--- config.mk ---
export PLATFORM = asap7
export DESIGN_NAME = wallace_reduce8
export DESIGN_NICKNAME = d
export VERILOG_FILES = /design/src/rtl/wallace_reduce8.sv
export SDC_FILE = /design/constraint.sdc
export NUM_CORES = 1
export LEC_CHECK = 0
export CAP_MARGIN = 20
export CORE_MARGIN = 2
export CORE_UTILIZATION = 32
export CORNER = TC
export CTS_CLUSTER_SIZE = 24
export DETAILED_ROUTE_END_ITERATION = 10
export DONT_BUFFER_PORTS = 1
export HOLD_SLACK_MARGIN = 12.0
export PLACE_DENSITY = 0.51
export SLEW_MARGIN = 30
export SYNTH_ARGS = -nofsm -noshare
export SYNTH_HDL_FRONTEND = slang
export SYNTH_SLANG_ARGS = --single-unit
--- constraint.sdc ---
# times in ps, capacitances in fF
create_clock -name clk -period 740 [get_ports clk]
set_clock_uncertainty 10 [all_clocks]
set_input_delay 74 -clock clk [delete_from_list [all_inputs] [get_ports clk]]
set_output_delay 74 -clock clk [all_outputs]
set_load 0.5 [all_outputs]
--- src/rtl/wallace_reduce8.sv ---
// Two-stage pipelined 8x8 unsigned multiplier front end: partial-product generation and
// Wallace reduction down to two 16-bit rows for the downstream prefix adder.
// Stage 1 runs reduction levels 1-2 (8->6->4 rows) and stage 2 runs levels 3-4 (4->3->2 rows).
module wallace_reduce8 (
  input  logic        clk,
  input  logic        rst_n,
  input  logic        in_valid,
  output logic        in_ready,
  input  logic [7:0]  a,
  input  logic [7:0]  b,
  output logic        out_valid,
  input  logic        out_ready,
  output logic [15:0] row_a,
  output logic [15:0] row_b,
  output logic        busy
);

  typedef struct packed {
    logic [15:0] c;
    logic [15:0] s;
  } csa_t;

  // One level of 3:2 compressors across all 16 columns. Columns where an input is
  // structurally zero collapse to half adders. The carry out of bit 15 is dropped.
  function automatic csa_t csa3(input logic [15:0] x, input logic [15:0] y,
                                input logic [15:0] z);
    csa_t r;
    r.s = x ^ y ^ z;
    r.c = {(x[14:0] & y[14:0]) | (x[14:0] & z[14:0]) | (y[14:0] & z[14:0]), 1'b0};
    return r;
  endfunction

  logic        s1_valid_q;
  logic [15:0] s1_row_q [4];
  logic        s2_valid_q;
  logic [15:0] row_a_q, row_b_q;

  logic        s2_adv, s1_adv;
  logic [15:0] pp [8];
  csa_t        l1_0, l1_1, l2_0, l2_1, l3, l4;

  // Flow control: a stage may load when it is empty or its content moves on this edge.
  always_comb begin
    s2_adv   = !s2_valid_q || out_ready;
    s1_adv   = !s1_valid_q || s2_adv;
    in_ready = rst_n && s1_adv;
  end

  // Stage 1 combinational: partial products, then levels 1 and 2.
  always_comb begin
    for (int j = 0; j < 8; j++) begin
      pp[j] = {8'h00, a & {8{b[j]}}} << j;
    end
    l1_0 = csa3(pp[0], pp[1], pp[2]);
    l1_1 = csa3(pp[3], pp[4], pp[5]);
    l2_0 = csa3(l1_0.s, l1_0.c, l1_1.s);
    l2_1 = csa3(l1_1.c, pp[6], pp[7]);
  end

  // Stage 2 combinational: levels 3 and 4 on the registered four rows.
  always_comb begin
    l3 = csa3(s1_row_q[0], s1_row_q[1], s1_row_q[2]);
    l4 = csa3(l3.s, l3.c, s1_row_q[3]);
  end

  // Pipeline registers; S2 loads from S1 and S1 from the operands whenever they advance.
  always_ff @(posedge clk) begin
    if (!rst_n) begin
      s1_valid_q <= 1'b0;
      s2_valid_q <= 1'b0;
      row_a_q    <= '0;
      row_b_q    <= '0;
      for (int k = 0; k < 4; k++) begin
        s1_row_q[k] <= '0;
      end
    end else begin
      if (s2_adv) begin
        s2_valid_q <= s1_valid_q;
        row_a_q    <= l4.s;
        row_b_q    <= l4.c;
      end
      if (s1_adv) begin
        s1_valid_q  <= in_valid;
        s1_row_q[0] <= l2_0.s;
        s1_row_q[1] <= l2_0.c;
        s1_row_q[2] <= l2_1.s;
        s1_row_q[3] <= l2_1.c;
      end
    end
  end

  // Output drive.
  always_comb begin
    out_valid = s2_valid_q;
    row_a     = row_a_q;
    row_b     = row_b_q;
    busy      = s1_valid_q || s2_valid_q;
  end

endmodule
==> qor.yml, run 1 <==
clocking:
  root_buffer: "BUFx4"
  clk_pin_slew_ps: 21
  cts.sinks: 67
  cts_tree: "done"
  cts_max_path_buffers: 2
  ctsResizeCount: 0
  cts_buffers: 9
  clock_latency_ps: 61
  cts.htree.levels: 3
drt:
  wl_per_cell_um: 2.09
  dr_wl_m4_um: 133
  firstDrtPassIters: 4
  m2Wirelength_um: 487
  postRouteAntennaNets: 0
  viasPerCell: 6.14
  wl_mm: 1.08
  vias: 3167
  drt_drc_violations_left: 0
  first_iter_violations: 81
  wl_m3_um: 418
cells_and_area:
  fin_cells: 516
  antenna_cells: 0
  area_growth_pct: 5.04
  n_fill_cell: 839
  drive_gt1_frac: 0.345
  nets: 467
  finish.instance_area_um2: 58.7
worst_setup_path:
  cp-start-kind: "flop"
  crit_path_start: "out_valid"
  reg2reg_from: "out_valid"
  cp_data_required_time_ps: 656
  path_max_fanout: 23
  end_kind: "primary output"
  r2r_slack_ps: 396
  setup.worst_path.class: "flop to primary output"
  worstPathArrival_ps: 329
placement:
  place_inst: 491
  postPlaceCellArea_um2: 56.2
  pre_cts_ws_ps: 396
  dp_hpwl_um: 838
  gp_congestion: 0.530
  io_buffers: 0
sta:
  setup_viol: 0
  clock.fmax_mhz: 2420
  rsz0062_at_grt: "false"
  slew_headroom: 0.482
  worst_pin_slew_ps: 166
  tns_ps: 0
  maxSlewViolCount: 0
  period_share: 0.557
  hold_viol: 0
  fin_crit_ps: 413
  layout_setup_ws_ps: 327
global_route:
  first_global_vias: 2926
  grt_max_degree: 43
  gr-total-overflow: 0
  grt_pass1_wl_mm: 1.67
  grt_use_total: 0.0448
synthesis:
  ys_types: 29
  yosys_register_bits: 67
  yosys_warnings: 1
  netlist_area_um2: 55.9
  synth_cells: 422
  ys_async_sr_fraction: 0
  seq_area_frac_synth: 0.350
  syn_area_per_cell_um2: 0.132
  synth_flop_cell: "DFFHQNx1"
floorplanning:
  start_util: 0.328
  coreArea_um2: 170
  rows: 48
  die-area_um2: 296
  die_w_um: 17.2
  pin_count: 55
  die_y_um: 17.2
min_path:
  hold_class: "input pin to flop"
  min_from: "a[0]"
flow_run:
  maxCapViolations: 0
power_and_ir_drop:
  powerDensity_mw_per_mm2: 4670
  irDropWorstVdd_mv: 0.866
  power_leakage_nw: 45.0
status:
  status: "finished clean"
cell type report:
class	instances	area [µm²]	area share
multi-input cells	242	29.8	0.508
tie cells	6	0.262	0.00447
inverters	77	3.40	0.0579
repair buffers	13	1.11	0.0189
clock buffers	15	1.75	0.0298
well taps	96	2.80	0.0477
flip-flops and latches	67	19.5	0.333
through the flow:
| stage | hold WS (ps) | total power, mW | util |
|---|---|---|---|
| after floorplan | 40.7 | 0.199 | - |
| after global placement | 42.0 | 0.200 | 0.329 |
| after detailed placement | 43.0 | 0.201 | 0.330 |
| after CTS | 16.9 | 0.276 | 0.345 |
| after global routing | 15.1 | 0.283 | 0.345 |
| final | 18.1 | 0.274 | 0.345 |
per-layer routing:
| metal | share of wire | GRT usage | up-vias |
|---|---|---|---|
| M7 | 0 | 0 | - |
| M6 | 0 | 0 | 0 |
| M5 | 0.039 | 0.0184 | 0 |
| M4 | 0.12 | 0.0263 | 36 |
| M3 | 0.39 | 0.0681 | 151 |
| M2 | 0.45 | 0.110 | 1752 |
| M1 | - | - | 1228 |
state kept, by name, summed over array words and instances (netlist names):
| name | cells |
|---|---|
| s1_valid_q | 1 |
| row_b | 11 |
| s1_row_q | 39 |
| row_a | 15 |
| out_valid | 1 |
synth_stat cells, types with 2 or more instances:
master,n,area (µm²)
OAI22x1,22,3.21
NOR2x1,7,0.612
INVx1,76,3.32
AND3x1,5,0.437
MAJx2,5,0.656
XNOR2x2,19,3.05
FAx1,31,6.33
BUFx6f,6,0.875
OA211x2,20,2.33
OR2x2,2,0.175
NAND2x1,37,3.24
OR3x1,3,0.262
AO32x1,9,1.05
BUFx3,5,0.437
AO21x1,5,0.437
AND2x2,49,4.29
OA21x2,8,0.816
XOR2x2,4,0.642
AO22x2,7,1.02
XNOR2x1,3,0.525
DFFHQNx1,67,19.5
AND2x4,2,0.292
BUFx2,24,1.75
repair_timing:
action / in CTS / in global routing
setup buffers: 0 / 0
hold endpoints to repair: 12 / 0
hold buffers: 10 / 0
path summary, 6_finish.rpt:
check | end | cells after the start
min | s1_row_q[3][7] | 2
max | in_ready | 4
min reg2reg | s1_row_q[3][10] | 1
max reg2reg | s1_row_q[1][10] | 6
critical path, stage by stage (launching register included):
cell      delay (ps)
DFFHQNx1          66
NOR2x1            57
AO21x1            33
BUFx3             52
INVx3             42
cells by family (layout without fill, tap and decap cells):
| kind of cell | count (synthesis) | count (layout) | share of synthesized area |
|---|---|---|---|
| other | 1 | 6 | 0.000783 |
| XOR/XNOR | 26 | 26 | 0.0754 |
| flip-flops | 67 | 67 | 0.350 |
| AO/OA/AOI/OAI | 73 | 73 | 0.163 |
| AND/OR/NAND/NOR | 107 | 107 | 0.170 |
| buffers and inverters | 112 | 105 | 0.116 |
| adder cells (fa/ha/maj) | 36 | 36 | 0.125 |
cells in the final DEF, fill, tap and decap left out, drive strengths merged:
cell type,netlist,layout
OR4,1,1
AO32,9,9
OAI22,22,22
AOI21,1,1
NOR2,7,7
AND3,5,5
INV,77,77
AO22,8,8
XOR2,4,4
XNOR2,22,22
OR3,3,3
AND4,1,1
OA21,8,8
AND2,51,51
NAND2,37,37
BUF,35,28
AO21,5,5
FA,31,31
TIELO,1,6
DFFHQN,67,67
OA211,20,20
MAJ,5,5
OR2,2,2
power breakdown:
group / switching [mW] / internal (mW) / total, mW / leakage [nW]
clock network: 0.0357 / 0.0417 / 0.0774 / 2.17
registers: 0.00633 / 0.123 / 0.129 / 15.0
logic: 0.0334 / 0.0345 / 0.0679 / 27.8
total: 0.0755 / 0.199 / 0.274 / 45.0
Note: power is estimated with default switching activity, not from simulation.
==> run 2, diff against run 1 <==
- ABC_AREA: default -> 1
- clock period: 740 -> 420 ps (I/O delays scaled with it)
==> run 2 against run 1 <==
  * Non-clock buffer count is 19 higher
  * Setup slack got worse by 210 ps
  * Sequential share of layout area is 1.4 points lower
  * Global-route usage grew 0.17 points
  * Combinational power increased by 75%
  * Cell count is 11% higher
  * Synthesized area grew 3.0%
  * Design area increased by 4.3%
  * Synthesized cell count grew 9.5%
==> qor.yml, run 2 <==
synthesis:
  ys_async_sr_fraction: 0  # unchanged
  yosys_warnings: 1  # unchanged
  synth_xor_area_frac: 0.0454  # -0.0301
  yosys_register_bits: 67  # unchanged
  syn_area_per_cell_um2: 0.124  # -5.9%
  synthTopCellsByArea: "DFFHQNx1 (34%), FAx1 (11%), INVx1 (8.1%)"
  seq_area_frac_synth: 0.340  # -0.0101
  yosys.cell_count.top_type: "INVx1"
  yosysTopAreaCell: "DFFHQNx1"
  netlist_area_um2: 57.5  # +3.0%
  synth_comb_area_leader: "compound AO/OA/AOI/OAI gates"
  synth_flop_cell: "DFFHQNx1"
  ys_types: 29  # unchanged
  synth_common_cells: "INVx1 (107), DFFHQNx1 (67), NAND2x1 (36)"
  synth_compound_area_frac: 0.220  # +0.0571
  synth_cells: 462  # +9.5%
  synth-adder-area-share: 0.110  # -0.0150
  yosys.area_share.simple: 0.142  # -0.0277
  synth_top_area_frac: 0.340  # -0.0101
worst_setup_path:
  end_kind: "primary output"
  cp_data_required_time_ps: 368  # -288 ps
  cp-start-kind: "flop"
  setup.worst_path.class: "flop to primary output"
  worstPathArrival_ps: 248  # -80 ps
  path_max_fanout: 41  # +78%
floorplanning:
  die_y_um: 17.4  # +1.1%
  coreArea_um2: 176  # +3.8%
  die_w_um: 17.4  # +1.1%
  pin_count: 55  # unchanged
  start_util: 0.326  # -0.00250
  die-area_um2: 303  # +2.3%
  rows: 49  # +2.1%
drt:
  wl_mm: 1.13  # +4.5%
  viasPerCell: 5.99  # -2.4%
  first_iter_violations: 113  # +40%
  postRouteAntennaNets: 0  # unchanged
  m2Wirelength_um: 499  # +2.5%
  wl_m3_um: 471  # +13%
  highest_layer: "M5"
  vias: 3444  # +8.7%
  firstDrtPassIters: 3  # -1
  drt_drc_violations_left: 0  # unchanged
  wl_per_cell_um: 1.97  # -6.2%
  dr_wl_m4_um: 114  # -14%
sta:
  layout_setup_ws_ps: 120  # -208 ps
  fin_crit_ps: 300
  hold_viol: 0  # unchanged
  rsz0062_at_grt: "false"
  setup_viol: 0  # unchanged
  clock.fmax_mhz: 3330
  maxSlewViolCount: 0  # unchanged
  tns_ps: 0  # unchanged
  period_share: 0.715
  slew_headroom: 0.567  # +0.0847
  worst_pin_slew_ps: 139  # -27.1 ps
cells_and_area:
  fin_util: 0.347  # +0.00178
  final_cell_mix: "INVx1 (107), DFFHQNx1 (67), NAND2x1 (36)"
  fin_cells: 575  # +11%
  n_fill_cell: 893  # +6.4%
  max_flop_register: "s1_row_q"
  nets: 524  # +12%
  area_growth_pct: 6.39
  antenna_cells: 0  # unchanged
  layout_commonest_cell: "INVx1"
  finish.instance_area_um2: 61.2  # +4.3%
  largest_reg_flops: 39  # unchanged
  drive_gt1_frac: 0.289  # -0.0559
clocking:
  clk_pin_slew_ps: 22  # about the same
  cts_buffers: 9  # unchanged
  post-cts-setup-buffer-count: 0  # unchanged
  cts_max_path_buffers: 2  # unchanged
  cts.sinks: 67  # unchanged
  clock_latency_ps: 61  # about the same
  cts.htree.levels: 3  # unchanged
  root_buffer: "BUFx4"
  cts_tree: "done"
placement:
  gp_congestion: 0.528  # -0.34%
  pre_cts_ws_ps: 125  # -271 ps
  place_inst: 530  # +7.9%
  postPlaceCellArea_um2: 57.4  # +2.2%
  dp_hpwl_um: 854  # +1.9%
  io_buffers: 0  # unchanged
flow_run:
  maxCapViolations: 0  # unchanged
power_and_ir_drop:
  irDropWorstVdd_mv: 1.58  # +82%
  power_leakage_nw: 46.0  # +2.2%
  powerDensity_mw_per_mm2: 7670  # +64%
global_route:
  first_global_vias: 3255  # +11%
  grt_max_degree: 42  # -2.3%
  grt_use_total: 0.0465  # +0.00168
  gr-total-overflow: 0  # unchanged
  grt_pass1_wl_mm: 1.78  # +6.7%
min_path:
  hold_class: "input pin to flop"
status:
  status: "finished clean"
[run 2: cell types whose count changed in the layout (fill, tap and decap cells not counted), moves of 16 or more]
| cell | change |
|---|---|
| INVx1 | +31 |
| AO21x1 | +23 |
| OAI22x1 | -22 |
| BUFx2 | +21 |
| AOI21x1 | +17 |
| XNOR2x2 | -17 |
| AND2x2 | -16 |
| OA211x2 | -16 |
[run 2: path summary, 6_finish.rpt]
| path | start | to | slack [ps] | cells past startpoint |
|---|---|---|---|---|
| worst max-delay path | out_valid | in_ready | 120 | 3 |
| worst min-delay path | a[4] | s1_row_q[0][9] | 14 | 5 |
| worst max register to register | out_valid | row_a[6] | 122 | 6 |
| worst min register to register | s1_row_q[0][1] | s1_row_q[0][1] | 56 | 2 |
[run 2: area by class of cell]
| class | count | area, µm² | area share |
|---|---|---|---|
| Inverter | 109 | 4.80 | 0.0784 |
| Clock buffer | 14 | 1.50 | 0.0245 |
| Clock inverter | 1 | 0.0729 | 0.00119 |
| Tie cell | 6 | 0.262 | 0.00429 |
| Timing Repair Buffer | 32 | 2.36 | 0.0386 |
| Multi-Input combinational cell | 248 | 29.8 | 0.487 |
| Tap cell | 98 | 2.86 | 0.0467 |
| Sequential cell | 67 | 19.5 | 0.319 |
[run 2: per-stage QoR]
step | total power, mW | hold WS [ps]
global placement | 0.346 | 36.6
CTS | 0.474 | 12.1
floorplan | 0.346 | 40.2
global route | 0.488 | 12.5
detailed placement | 0.346 | 36.8
finish | 0.470 | 14.3
[run 2: per-layer routing]
layer | GRT usage | vias to the layer above
M7 | 0 | -
M6 | 0 | 0
M5 | 0.0178 | 0
M4 | 0.0209 | 35
M3 | 0.0780 | 142
M2 | 0.113 | 1903
M1 | - | 1364
[run 2: cells by family (layout without fill, tap and decap cells)]
logic type,after synthesis,in the layout
DFF,67,67
buffers and inverters,146,156
AOI/OAI and AO/OA,111,111
xor gates and xnor gates,16,16
adders and majority gates,31,31
other,1,6
and+or+nand+nor,90,90
[run 2: timing repair]
item,CTS,global route
hold buffers,28,2
resized for setup,0,0
endpoints found under the hold margin,29,2
[run 2: worst max-delay path: stages (launching register included)]
cell and delay [ps]:
DFFHQNx1 68, NOR2x2 19, AO21x2 33, INVx2 61
[run 2: power breakdown]
group	internal, mW	switching, mW
combinational	0.0554	0.0632
clock	0.0626	0.0631
sequential	0.216	0.00938
total	0.334	0.136
